--- config.mk ---
export PLATFORM = ihp-sg13g2
export DESIGN_NAME = pipe_hazard_unit
export DESIGN_NICKNAME = d
export VERILOG_FILES = /design/src/rtl/cpu_pkg.sv /design/src/rtl/hz_sat_counter.sv /design/src/rtl/pipe_hazard_unit.sv
export SDC_FILE = /design/constraint.sdc
export NUM_CORES = 1
export LEC_CHECK = 0
export ABC_AREA = 1
export BUFFER_PORTS_ARGS = -buffer_cell sg13g2_buf_1
export CORE_ASPECT_RATIO = 1.5
export CORE_UTILIZATION = 57
export CTS_CLUSTER_DIAMETER = 80
export DETAILED_ROUTE_END_ITERATION = 12
export PLACE_DENSITY = 0.86
export SLEW_MARGIN = 20
export SYNTH_ARGS = -nofsm -noshare
export SYNTH_HDL_FRONTEND = slang
export SYNTH_SLANG_ARGS = --single-unit
--- constraint.sdc ---
create_clock -name clk -period 1.8 [get_ports clk]
set_input_delay 0 -clock clk [delete_from_list [all_inputs] [get_ports clk]]
set_output_delay 0 -clock clk [all_outputs]
set_load 0.1 [all_outputs]
--- src/rtl/cpu_pkg.sv ---
// Shared pipeline types for the hazard/forwarding block.
// Slot geometry follows the core's fixed read-port count and register width.
package cpu_pkg;

  localparam int unsigned CPU_NRD  = 2;
  localparam int unsigned CPU_REGW = 5;

  typedef enum logic [1:0] {
    FWD_RF  = 2'd0,
    FWD_MEM = 2'd1,
    FWD_WB  = 2'd2
  } fwd_sel_e;

  typedef struct packed {
    logic                                valid;
    logic [CPU_REGW-1:0]                 rd;
    logic                                wr_en;
    logic                                is_load;
    logic [CPU_NRD-1:0][CPU_REGW-1:0]    rs;
    logic [CPU_NRD-1:0]                  rs_used;
  } hz_slot_t;

  // A slot that will really write a non-x0 register.
  function automatic logic slot_live(hz_slot_t s);
    return s.valid && s.wr_en && (s.rd != '0);
  endfunction

endpackage

--- src/rtl/hz_sat_counter.sv ---
// Saturating up-counter for pipeline performance events.
// Sticks at all-ones instead of wrapping.
module hz_sat_counter #(
  parameter int unsigned CNT_W = 16
) (
  input  logic             clk,
  input  logic             rst_n,
  input  logic             inc_i,
  output logic [CNT_W-1:0] cnt_o
);

  logic [CNT_W-1:0] cnt_q;
  logic [CNT_W-1:0] cnt_d;

  always_comb begin
    cnt_d = cnt_q;
    if (inc_i && (cnt_q != '1)) begin
      cnt_d = cnt_q + CNT_W'(1);
    end
  end

  always_ff @(posedge clk or negedge rst_n) begin
    if (!rst_n) begin
      cnt_q <= '0;
    end else begin
      cnt_q <= cnt_d;
    end
  end

  assign cnt_o = cnt_q;

endmodule

--- src/rtl/pipe_hazard_unit.sv ---
// Forwarding selects, load-use stalls, branch flushes and memory freezes
// for the 5-stage pipeline, tracked with private EX/MEM/WB slots.
module pipe_hazard_unit
  import cpu_pkg::*;
#(
  parameter int unsigned XLEN  = 32,
  parameter int unsigned NRD   = CPU_NRD,
  parameter int unsigned REGW  = CPU_REGW,
  parameter int unsigned CNT_W = 16
) (
  input  logic                clk,
  input  logic                rst_n,
  input  logic                id_valid_i,
  input  logic [NRD*REGW-1:0] id_rs_i,
  input  logic [NRD-1:0]      id_rs_used_i,
  input  logic [REGW-1:0]     id_rd_i,
  input  logic                id_wr_en_i,
  input  logic                id_is_load_i,
  input  logic                ex_branch_taken_i,
  input  logic                mem_req_i,
  input  logic                mem_ready_i,
  output logic                stall_if_o,
  output logic                stall_id_o,
  output logic                flush_id_o,
  output logic                freeze_o,
  output logic [2*NRD-1:0]    fwd_sel_o,
  output logic [CNT_W-1:0]    perf_stall_cnt_o,
  output logic [CNT_W-1:0]    perf_flush_cnt_o
);

  if ((NRD != CPU_NRD) || (REGW != CPU_REGW)) begin : g_bad_geom
    $error("pipe_hazard_unit: NRD/REGW must match cpu_pkg slot geometry");
  end

  if ((CNT_W == 0) || (CNT_W > XLEN)) begin : g_bad_cnt
    $error("pipe_hazard_unit: CNT_W must be in 1..XLEN");
  end

  hz_slot_t ex_q, ex_d;
  hz_slot_t mem_q, mem_d;
  hz_slot_t wb_q, wb_d;
  hz_slot_t id_slot;

  logic freeze;
  logic flush;
  logic lu_hit;
  logic load_use;

  fwd_sel_e [NRD-1:0] fwd_sel;

  always_comb begin
    id_slot         = '0;
    id_slot.valid   = id_valid_i;
    id_slot.rd      = id_rd_i;
    id_slot.wr_en   = id_wr_en_i;
    id_slot.is_load = id_is_load_i;
    id_slot.rs      = id_rs_i;
    id_slot.rs_used = id_rs_used_i;
  end

  // Reset gates freeze so every output is quiet while rst_n is low.
  assign freeze = rst_n && mem_req_i && !mem_ready_i;
  assign flush  = ex_q.valid && ex_branch_taken_i && !freeze;

  always_comb begin
    lu_hit = 1'b0;
    for (int p = 0; p < NRD; p++) begin
      if (id_valid_i && id_slot.rs_used[p] &&
          (id_slot.rs[p] == ex_q.rd)) begin
        lu_hit = 1'b1;
      end
    end
    lu_hit = lu_hit && ex_q.is_load && slot_live(ex_q);
  end

  assign load_use = lu_hit && !freeze && !flush;

  always_comb begin
    ex_d  = ex_q;
    mem_d = mem_q;
    wb_d  = wb_q;
    if (!freeze) begin
      mem_d = ex_q;
      wb_d  = mem_q;
      if (flush || load_use) begin
        ex_d = '0;
      end else begin
        ex_d = id_slot;
      end
    end
  end

  always_ff @(posedge clk or negedge rst_n) begin
    if (!rst_n) begin
      ex_q  <= '0;
      mem_q <= '0;
      wb_q  <= '0;
    end else begin
      ex_q  <= ex_d;
      mem_q <= mem_d;
      wb_q  <= wb_d;
    end
  end

  // MEM wins over WB so the youngest producer is forwarded.
  always_comb begin
    for (int p = 0; p < NRD; p++) begin
      fwd_sel[p] = FWD_RF;
      if (ex_q.rs_used[p]) begin
        if (slot_live(mem_q) && !mem_q.is_load &&
            (mem_q.rd == ex_q.rs[p])) begin
          fwd_sel[p] = FWD_MEM;
        end else if (slot_live(wb_q) &&
                     (wb_q.rd == ex_q.rs[p])) begin
          fwd_sel[p] = FWD_WB;
        end
      end
    end
  end

  assign fwd_sel_o  = fwd_sel;
  assign stall_if_o = freeze || load_use;
  assign stall_id_o = freeze || load_use;
  assign flush_id_o = flush;
  assign freeze_o   = freeze;

  hz_sat_counter #(
    .CNT_W (CNT_W)
  ) u_stall_cnt (
    .clk   (clk),
    .rst_n (rst_n),
    .inc_i (stall_if_o),
    .cnt_o (perf_stall_cnt_o)
  );

  hz_sat_counter #(
    .CNT_W (CNT_W)
  ) u_flush_cnt (
    .clk   (clk),
    .rst_n (rst_n),
    .inc_i (flush_id_o),
    .cnt_o (perf_flush_cnt_o)
  );

  logic unused_slot;
  assign unused_slot = ^{mem_q.rs, mem_q.rs_used,
                         wb_q.rs, wb_q.rs_used, wb_q.is_load};

endmodule
After elaboration in Yosys (flattened, before gate mapping)
Cells that the tools add are included.

Flip-flop bits (word level): 67. Word-level logic and storage cells: 69.

$add $sub $neg: 2. Equality and inequality tests: 8. Muxes and demuxes: 9. Reduce and logical (&&, ||, !) cells: 34.

Operators by type and width (number): 16-bit by 1-bit adder with 16-bit output (second input constant) (2); 16-bit inequality test (second input constant) (2); 5-bit == test (6); 1-bit logical AND (25); 20-bit 2-to-1 mux (1); 5-bit nonzero test (3); 2-bit 2-to-1 mux (6); 1-bit logical NOT (4); 1-bit logical OR (2); 1-bit 2-to-1 mux (2).

Logic depth before layout (Yosys ltp)
Gate-level depths: netlist of run 1.

Depth after elaboration: 10. Gate-level depth with buffers: 15.

Hierarchy
Synthesis of run 1 repeated with hierarchy kept, for this count alone.

Cells, all modules: 463. Area, all modules: 6949.2 um^2.

Modules (own cells, without submodules): pipe_hazard_unit (instances 1, cells an instance 249, area each 3694.1 um^2, seq. area each 1714.6 um^2); hz_sat_counter (instances 2, cells an instance 107, area each 1627.5 um^2, seq. area each 783.8 um^2).

Least setup slack after synthesis of run 1
OpenSTA, ideal clock, no wires.

Path kind: register -> register. Start point: reg u_stall_cnt.cnt_q[0] (netlist: u_stall_cnt.cnt_o[0]). End point: reg u_stall_cnt.cnt_q[9] (netlist: u_stall_cnt.cnt_o[9]). Setup time: 122 ps. Arrival time: 1953 ps. Setup slack: -274 ps. Cell stages (with the launch flop): 16. Buffers on the path: 1. Clock period less this slack: 2074 ps. Cell sequence: dfrbpq_1 nand2_1 nor2b_2 nand2_2 nor2b_2 nand2_2 nor2b_2 nand2_2 nor2b_2 nand4_1 nor2b_1 nand3_1 nand2_2 buf_2 nand2_1 nand2_1.

Cells in the longest elaborated chain, start to end: 2. Elaborated cells between the ends (all ways): 3.

Ends and longest elaborated chain: start, declared (line hz_sat_counter.sv:12) `logic [CNT_W-1:0] cnt_q;`; start signal, assigned (line hz_sat_counter.sv:26) `cnt_q <= cnt_d;`; branches (longest 2 deep; another with 16-bit by 1-bit adder with 16-bit output).

Several ways; the timed one is not identified. A chain may end at the register's enable or synchronous reset.

Worst setup path in the final report of run 1
Start point: reg u_stall_cnt.cnt_q[0] (netlist: u_stall_cnt.cnt_o[0]). End point: reg u_stall_cnt.cnt_q[7] (netlist: u_stall_cnt.cnt_o[7]).

The elaborated chain is that of the path after synthesis.

==> results of run 1 <==
==> state kept, by name, indices dropped and copies added (netlist names) <==
signal and flops:
mem_q 8, ex_q 20, wb_q 7, u_stall_cnt.cnt_o 16, u_flush_cnt.cnt_o 16
==> worst min path at each step <==
stage	to	slack, ps	depth (start not counted)
floorplan	ex_q[0]$_DFFE_PN0N_	100	0
global placement	ex_q[15]$_DFFE_PN0N_	160	3
detailed placement	ex_q[16]$_DFFE_PN0N_	170	3
CTS	u_flush_cnt.cnt_o[14]$_DFFE_PN0P_	20	5
global route	u_flush_cnt.cnt_o[14]$_DFFE_PN0P_	50	5
finish	u_flush_cnt.cnt_o[14]$_DFFE_PN0P_	30	5
==> cell usage after synthesis <==
| library cell | instances | area (sq um) |
|---|---|---|
| a21o_1 | 1 | 12.70 |
| a21oi_1 | 8 | 72.58 |
| and2_1 | 2 | 18.14 |
| buf_1 | 13 | 94.35 |
| buf_2 | 1 | 9.072 |
| buf_4 | 2 | 29.03 |
| buf_8 | 1 | 23.59 |
| dfrbpq_1 | 67 | 3282 |
| inv_1 | 45 | 244.9 |
| mux2_1 | 2 | 36.29 |
| nand2_1 | 62 | 450.0 |
| nand2_2 | 6 | 65.32 |
| nand3_1 | 73 | 662.3 |
| nand3b_1 | 3 | 38.10 |
| nand4_1 | 8 | 87.09 |
| nor2_1 | 18 | 130.6 |
| nor2_2 | 1 | 10.89 |
| nor2b_1 | 11 | 99.79 |
| nor2b_2 | 4 | 50.80 |
| nor3_1 | 8 | 72.58 |
| nor3_2 | 3 | 48.99 |
| nor4_1 | 5 | 54.43 |
| o21ai_1 | 32 | 290.3 |
| xnor2_1 | 25 | 362.9 |
| xor2_1 | 20 | 290.3 |
==> layer usage <==
| layer | vias up | GRT usage | wire (microns) |
|---|---|---|---|
| Metal1 | 1756 | - | - |
| Metal2 | 1566 | 0.2766 | 8258 |
| Metal3 | 160 | 0.1151 | 4814 |
| Metal4 | 0 | 0.004801 | 1006 |
| Metal5 | - | 0 | 0 |
==> cell families after synthesis <==
group | Yosys count | share of synthesized area
AOI/OAI and AO/OA | 41 | 0.05745
xor gates and xnor gates | 45 | 0.09992
buffers and inverters | 62 | 0.06134
DFF | 67 | 0.5021
muxes | 2 | 0.005551
and+or+nand+nor | 204 | 0.2737
==> area by class of cell <==
cell class / count / area, sq um
fill: 487 / 2821
timing repair buffer: 150 / 1417
clock inverter: 13 / 70.76
sequential: 67 / 3299
inverter: 45 / 246.8
multi-input combinational: 292 / 2905
clock buffer: 19 / 406.4
==> power groups by stage <==
stage	logic [mW]	clock network (mW)	registers (mW)
floorplan	0.281	0	2.59
global placement	0.697	0	2.34
detailed placement	0.708	0	2.35
CTS	0.742	1.15	2.33
global route	0.801	1.22	2.35
finish	0.752	1.14	2.33
==> per-stage QoR <==
stage                     instance area, sq um  hold slack (ps)    util  setup slack [ps]  instances
after floorplan                           6606            97.01       -            -45.17        421
after global placement                    7259            164.3  0.6501             111.5        505
after detailed placement                  7259            173.6  0.6501            -4.181        505
after CTS                                 8119            18.37  0.7272             5.627        561
after global routing                      8344            45.27  0.7473            -194.9        586
final                                     8344            32.56  0.7473            -38.23        586
==> critical path, stage by stage, from the launching register on <==
cell and delay (ps):
dfrbpq_2 210, nand2_2 70, nor2b_2 70, nand2_2 70
nor2b_2 70, nand2_2 80, nor2b_2 80, nand2_2 70
nor2b_2 110, nand4_1 220, nor2b_2 110, nand3_1 140
buf_1 110, nand2_2 80, buf_8 110, nand2_2 50
nand2_1 50
==> repair_timing <==
item,4_1_cts,5_1_grt
hold buffers,23,0
setup buffers,1,25
pin swaps,0,2
setup endpoints to repair,9,29
resized for setup,0,9
endpoints found under the hold margin,22,0
==> out/metrics.yaml, run 1 <==
detailed_routing:
  remaining_drc_errors: 0
  viasPerCell: 5.942
  dr_total_vias: 3482
  wl_per_cell_microns: 24.02
  first_pass_iters: 4
  drtIter0Drc: 212
  wl_microns: 14080
  antenna_left: 0
setup_path:
  critPathKind: "register to register"
  r2r-start: "u_stall_cnt.cnt_o[0]$_DFFE_PN0P_"
  r2r-end: "u_stall_cnt.cnt_o[7]$_DFFE_PN0P_"
  critPathMaxFanout: 7
  crit_end: "u_stall_cnt.cnt_o[7]$_DFFE_PN0P_"
  crit_start: "u_stall_cnt.cnt_o[0]$_DFFE_PN0P_"
  cp-start-kind: "register"
  crit_path_end_kind: "register"
  worstPathArrival_ps: 2050
  cp.required_ps: 2010
  reg2reg_depth: 16
  ff2ff_setup_slack_ps: -40
logic_synthesis:
  ys_seq_area_frac: 0.5021
  syn_inst: 421
  synth_fp_nets: 446
  synth_cell_types: 25
  synth-seq-cells: 67
  synth_area_sq_um: 6537
  post_synth.cell_area_avg_sq_um: 15.53
  synth-warning-count: 1
clocking:
  clock_latency_ps: 340
  cts_buffer_depth: 2
  cts_buffers: 17
  cts_tree: "done"
  cts-root-buf: "buf_4"
  clock-sinks: 67
  path_clk_slew_ps: 40
  htreeDepth: 4
power:
  switching_share: 0.2551
  internal_power_mw: 3.146
  p_per_area_nw_per_um2: 506.2
  p_leak_nw: 235.3
  clockPowerShare: 0.270
  ir_drop_uv: 11740
  seq_power_share: 0.552
  pwr-share-comb: 0.178
  p_switching_mw: 1.077
  power.total_mw: 4.224
placed_design:
  place_hpwl_microns: 10030
  place.gp.congestion: 0.5133
  portBuffers: 64
sta:
  setup_viol: 11
  final.setup_skew_ps: 5.514
  max_freq_mhz: 544.0
  period_share: 1.021
  final.min_clock_period_ps: 1838
  worst_slack_ps: -38.23
  hold_violations: 0
  worst_pin_slew_ps: 451.3
  setup_tns_ps: -87.00
  drv_fanout: 1
  slew_viol_final: 0
  maxSlewHeadroom: 0.8200
worst_hold_path:
  worstHoldStart: "ex_branch_taken_i"
  hold_class: "input port to register"
die:
  core_area_sq_um: 11170
  die_area_sq_um: 20340
  die_width_microns: 122.4
  initial_core_util: 0.5855
  die_height_microns: 166.2
  row_count: 34
  ioPinCount: 65
  taps: 0
final_layout:
  drive_above_1_share: 0.1126
  final_common_cell: "buf_1"
  layout_common_cells: "117 x buf_1, 73 x nand3_1, 58 x dfrbpq_1, 57 x inv_1, 51 x nand2_1"
  final_nets: 598
  syn_to_final_growth_pct: 27.64
  antenna_cells: 0
global_routing:
  grt_pass1_vias: 3266
  grt_max_degree: 17
  gr-usage-all-layers: 0.09350
  overflow: 0
  grt_pass1_wl_microns: 21650
  antenna_found_initial: 0
run:
  max_cap_viol_count: 0
status:
  violations: "max-fanout violations, negative setup slack"
  status: "complete, but fails checks"
Note: power is estimated with default switching activity, not from simulation.
==> inputs of run 2 (changes only) <==
--- a/config.mk
+++ b/config.mk
@@ -12,6 +12,7 @@
 export CTS_CLUSTER_DIAMETER = 80
 export DETAILED_ROUTE_END_ITERATION = 12
 export PLACE_DENSITY = 0.86
+export RECOVER_POWER = 50
 export SLEW_MARGIN = 20
 export SYNTH_ARGS = -nofsm -noshare
 export SYNTH_HDL_FRONTEND = slang
==> out/metrics.yaml, run 2 (same netlist as run 1, synthesis figures left out) <==
power:
  clockPowerShare: 0.271
  p_leak_nw: 235.6
  power.total_mw: 4.221
  switching_share: 0.2555
  seq_power_share: 0.551
  p_per_area_nw_per_um2: 506.1
  pwr-share-comb: 0.178
  internal_power_mw: 3.143
  ir_drop_uv: 11760
  p_switching_mw: 1.078
clocking:
  htreeDepth: 4
  path_clk_slew_ps: 40
  cts_tree: "done"
  clock_latency_ps: 340
  cts_buffer_depth: 2
  clock-sinks: 67
  cts_buffers: 17
  cts-root-buf: "buf_4"
setup_path:
  r2r-end: "u_stall_cnt.cnt_o[7]$_DFFE_PN0P_"
  crit_end: "u_stall_cnt.cnt_o[7]$_DFFE_PN0P_"
  cp-start-kind: "register"
  critPathKind: "register to register"
  crit_path_end_kind: "register"
  r2r-start: "u_stall_cnt.cnt_o[0]$_DFFE_PN0P_"
  critPathMaxFanout: 7
  crit_start: "u_stall_cnt.cnt_o[0]$_DFFE_PN0P_"
  reg2reg_depth: 16
  cp.required_ps: 2010
  worstPathArrival_ps: 2050
  ff2ff_setup_slack_ps: -40
die:
  ioPinCount: 65
  core_area_sq_um: 11170
  die_area_sq_um: 20340
  die_height_microns: 166.2
  row_count: 34
  initial_core_util: 0.5855
  taps: 0
  die_width_microns: 122.4
placed_design:
  portBuffers: 64
  place_hpwl_microns: 10030
  dp_cells: 505
  place.gp.congestion: 0.5133
sta:
  worst_slack_ps: -38.25
  final.setup_skew_ps: 5.405
  slew_viol_final: 0
  drv_fanout: 1
  maxSlewHeadroom: 0.8200
  worst_pin_slew_ps: 451.3
  final.min_clock_period_ps: 1838
  period_share: 1.021
  max_freq_mhz: 544.0
  setup_tns_ps: -87.20
  setup_viol: 11
  hold_violations: 0
status:
  violations: "max-fanout violations, negative setup slack"
  status: "complete, but fails checks"
final_layout:
  syn_to_final_growth_pct: 27.59
  drive_above_1_share: 0.1092
  final_common_cell: "buf_1"
  final_util: 0.7470
  fill_cells: 487
  antenna_cells: 0
  top_register: "ex_q"
  layout.cells.non_filler: 586
  final_nets: 598
  layout_common_cells: "117 x buf_1, 73 x nand3_1, 60 x dfrbpq_1, 57 x inv_1, 51 x nand2_1"
  largest_reg_flops: 20
detailed_routing:
  dr_total_vias: 3485
  viasPerCell: 5.947
  antenna_left: 0
  dr_wl_metal4_microns: 963
  drtIter0Drc: 205
  first_pass_iters: 4
  wl_microns: 14080
  wl_per_cell_microns: 24.03
  remaining_drc_errors: 0
  wl_metal2_microns: 8305
  wl_metal3_microns: 4814
global_routing:
  antenna_found_initial: 0
  grt_pass1_wl_microns: 21650
  gr-usage-all-layers: 0.09350
  grt_max_degree: 17
  overflow: 0
  grt_pass1_vias: 3266
worst_hold_path:
  hold_class: "input port to register"
run:
  max_cap_viol_count: 0
[run 2: cell types whose count changed in the layout (fill, tap and decap cells not counted)]
cell / before / now
dfrbpq_2: 9 / 7
dfrbpq_1: 58 / 60
[run 2: worst max-delay path, stage by stage (launching register included)]
cell and delay, ps:
dfrbpq_2 210, nand2_2 70, nor2b_2 70, nand2_2 70, nor2b_2 70, nand2_2 80, nor2b_2 80, nand2_2 70
nor2b_2 110, nand4_1 220, nor2b_2 110, nand3_1 140, buf_1 110, nand2_2 80, buf_8 110, nand2_2 50
nand2_1 50
[run 2: layer usage]
layer	part of all wire	vias up	global-route usage
Metal3	0.34	153	0.1151
Metal1	-	1755	-
Metal2	0.59	1577	0.2766
Metal5	0	-	0
Metal4	0.068	0	0.004801
[run 2: per-stage QoR]
step | hold WS, ps | setup WS (ps) | area (sq um)
floorplan | 97.01 | -45.17 | 6606
global placement | 164.3 | 111.5 | 7259
detailed placement | 173.6 | -4.181 | 7259
CTS | 18.37 | 5.627 | 8119
global route | 45.27 | -194.9 | 8341
finish | 31.69 | -38.25 | 8341
[run 2: how the worst min path moves through the flow]
stage / start / to / slack (ps) / cells after the start
final: ex_branch_taken_i / u_flush_cnt.cnt_o[14]$_DFFE_PN0P_ / 30 / 5
after global routing: ex_branch_taken_i / u_flush_cnt.cnt_o[14]$_DFFE_PN0P_ / 50 / 5
after CTS: ex_branch_taken_i / u_flush_cnt.cnt_o[14]$_DFFE_PN0P_ / 20 / 5
after detailed placement: id_rd_i[2] / ex_q[16]$_DFFE_PN0N_ / 170 / 3
after global placement: id_rd_i[1] / ex_q[15]$_DFFE_PN0N_ / 160 / 3
after floorplan: rst_n / ex_q[0]$_DFFE_PN0N_ / 100 / 0
[run 2: final cells by class]
cell class	count	area [sq um]	share of cell area
multi-input combinational	292	2905	0.3483
timing repair buffer	150	1417	0.1699
clock buffer	19	406.4	0.04873
clock inverter	13	70.76	0.008484
sequential	67	3295	0.3950
inverter	45	246.8	0.02958
[run 2: repair_timing]
item,4_1_cts,5_1_grt
pin swaps,0,2
endpoints found under the setup margin,9,29
setup buffers,1,25
hold buffers,23,0
resized for setup,0,9
hold endpoints to repair,22,0
[run 2: power by group through the flow]
stage / registers (mW) / logic [mW] / clock network [mW]
floorplan: 2.59 / 0.281 / 0
global placement: 2.34 / 0.697 / 0
detailed placement: 2.35 / 0.708 / 0
CTS: 2.33 / 0.742 / 1.15
global route: 2.34 / 0.800 / 1.22
finish: 2.33 / 0.752 / 1.14
==> inputs of run 3 (changes only) <==
--- a/config.mk
+++ b/config.mk
@@ -5,10 +5,10 @@
 export SDC_FILE = /design/constraint.sdc
 export NUM_CORES = 1
 export LEC_CHECK = 0
-export ABC_AREA = 1
+export ABC_AREA = 0
 export BUFFER_PORTS_ARGS = -buffer_cell sg13g2_buf_1
 export CORE_ASPECT_RATIO = 1.5
-export CORE_UTILIZATION = 57
+export CORE_UTILIZATION = 56
 export CTS_CLUSTER_DIAMETER = 80
 export DETAILED_ROUTE_END_ITERATION = 12
 export PLACE_DENSITY = 0.86
==> out/metrics.yaml, run 3 <==
setup_path:
  critPathKind: "register to primary output"
  crit_path_end_kind: "primary output"
  max_stage_delay_ps: 230
  worstPathArrival_ps: 1630
  critPathTopFamily: "buffers and inverters"
  critical_path_buf_inv_count: 3
  cp.required_ps: 1800
  cpMostUsedCell: "buf_2"
  critPathSlowestCell: "dfrbpq_1"
  critPathMaxFanout: 8
  worstPathCellList: "xor2_1, nor4_1, a22oi_1, o21ai_1, buf_2, buf_2, buf_4"
  cp-start-kind: "register"
power:
  p_per_area_nw_per_um2: 572.9
  ir_drop_uv: 8601
  p_leak_nw: 246.4
  power.total_mw: 4.196
logic_synthesis:
  yosys.area.top_type: "dfrbpq_1"
  synth-simple-area-share: 0.1796
  yosysMostFrequentCell: "dfrbpq_1"
  ys_seq_area_frac: 0.5517
  synth_common_cells: "67 x dfrbpq_1, 27 x and2_1, 27 x xnor2_1"
  synth_comb_area_leader: "simple AND/OR/NAND/NOR gates"
  synth_cell_types: 28
  synth.area.mux_share: 0.05520
  synth-seq-cells: 67
  synth-main-ff-cell: "dfrbpq_1"
  synth_top_area_share: 0.5517
  synth_fp_nets: 326
  syn_inst: 301
  synth-warning-count: 1
  synth_area_sq_um: 5949
  ys_top_cells_by_area: "dfrbpq_1 55%, xnor2_1 6.6%, xor2_1 5.6%"
  synth-xor-area-share: 0.1220
  synth_compound_area_frac: 0.06800
  post_synth.cell_area_avg_sq_um: 19.77
detailed_routing:
  dr_total_vias: 2586
  wl_per_cell_microns: 26.38
  drtIter0Drc: 168
  first_pass_iters: 4
  viasPerCell: 6.014
  antenna_left: 0
  wl_microns: 11340
  remaining_drc_errors: 0
placed_design:
  portBuffers: 64
  dp_cells: 378
  pre_cts_ws_ps: 182.4
  postPlaceCellArea_sq_um: 6494
  place_hpwl_microns: 8529
  place.gp.congestion: 0.5597
global_routing:
  grt_pass1_wl_microns: 17950
  grt_max_degree: 17
  antenna_found_initial: 0
  grt_pass1_vias: 2684
  gr-usage-all-layers: 0.08518
  overflow: 0
run:
  max_cap_viol_count: 0
sta:
  hold_violations: 0
  final.setup_skew_ps: 3.884
  setup_tns_ps: 0
  worst_slack_ps: 165.3
  period_share: 0.9082
  worst_pin_slew_ps: 449.6
  slew_viol_final: 0
  final.min_clock_period_ps: 1635
  drv_fanout: 1
  setup_viol: 0
  rsz0062_at_grt: "no"
  max_freq_mhz: 611.7
  hold_slack_ps: 51.22
  maxSlewHeadroom: 0.8207
final_layout:
  post-route-cell-area_sq_um: 7325
  layout.cells.non_filler: 430
  largest_reg_flops: 20
  antenna_cells: 0
  final_util: 0.7031
  drive_above_1_share: 0.06279
  final_common_cell: "buf_1"
  top_register: "ex_q"
  syn_to_final_growth_pct: 23.12
  layout_common_cells: "80 x buf_1, 67 x dfrbpq_1, 27 x xnor2_1, 27 x and2_1"
  final_nets: 444
die:
  die_height_microns: 161.2
  initial_core_util: 0.5711
  row_count: 33
  die_area_sq_um: 19210
  ioPinCount: 65
  taps: 0
  core_area_sq_um: 10420
  die_width_microns: 119.2
clocking:
  cts_buffers: 17
  clock-sinks: 67
  path_clk_slew_ps: 30
  cts_tree: "done"
  htreeDepth: 4
  cts_buffer_depth: 2
  cts-root-buf: "buf_4"
  clock_latency_ps: 330
worst_hold_path:
  hold_class: "input port to register"
status:
  status: "complete, but fails checks"
  violations: "max-fanout violations"
-- run 3: cell count changes after synthesis, sizes merged, moves of 20 or more --
| cell | change |
|---|---|
| nand2 | -55 |
| inv | -35 |
| o21ai | -25 |
| and2 | +25 |
| nand3 | -53 |
| a21o | +20 |
-- run 3: worst register-to-register path, stage by stage, from the launching register on --
cell      delay [ps]
dfrbpq_1         250
nand4_1          220
nor4_1           450
nand3_1          160
and2_1           160
nand4_1           80
xnor2_1           90
-- run 3: cell type report --
class / count / area (sq um)
clock buffer: 17 / 391.9
clock inverter: 13 / 70.76
inverter: 10 / 54.43
fill: 458 / 3094
timing repair buffer: 108 / 997.9
multi-input combinational: 215 / 2527
sequential: 67 / 3282
-- run 3: timing repair --
action	in CTS	in global routing
hold buffers	21	0
endpoints found under the setup margin	2	5
pin swaps	0	1
resized for setup	0	6
endpoints found under the hold margin	21	0
setup buffers	0	1
-- run 3: final timing paths --
path | startpoint | endpoint | slack (ps) | depth (start not counted)
max in group asynchronous | rst_n | ex_q[5]$_DFFE_PN0N_ | 580 | 6
hold / removal | ex_branch_taken_i | u_flush_cnt.cnt_o[6]$_DFFE_PN0P_ | 50 | 4
hold reg to reg | u_flush_cnt.cnt_o[12]$_DFFE_PN0P_ | u_flush_cnt.cnt_o[12]$_DFFE_PN0P_ | 290 | 1
min in group asynchronous | rst_n | u_flush_cnt.cnt_o[12]$_DFFE_PN0P_ | 300 | 2
setup reg to reg | u_flush_cnt.cnt_o[7]$_DFFE_PN0P_ | u_flush_cnt.cnt_o[3]$_DFFE_PN0P_ | 260 | 6
setup / recovery | ex_q[18]$_DFFE_PN0N_ | stall_id_o | 170 | 7
-- run 3: cells by family after synthesis --
group                  after synthesis
AO/OA/AOI/OAI                       36
XOR/XNOR                            50
buffers and inverters               19
flip-flops                          67
multiplexers                        18
AND/OR/NAND/NOR                    111
-- run 3: layer usage --
metal   vias to the layer above  track usage  wire [microns]
Metal5                        -            0               0
Metal4                        0     0.006552             521
Metal3                       59       0.1103            4202
Metal2                     1180       0.2395            6619
Metal1                     1347            -               -
-- run 3: power breakdown --
part           switching, mW  internal (mW)
combinational          0.505          0.209
sequential             0.135           2.23
clock                  0.424          0.690
total                   1.06           3.13
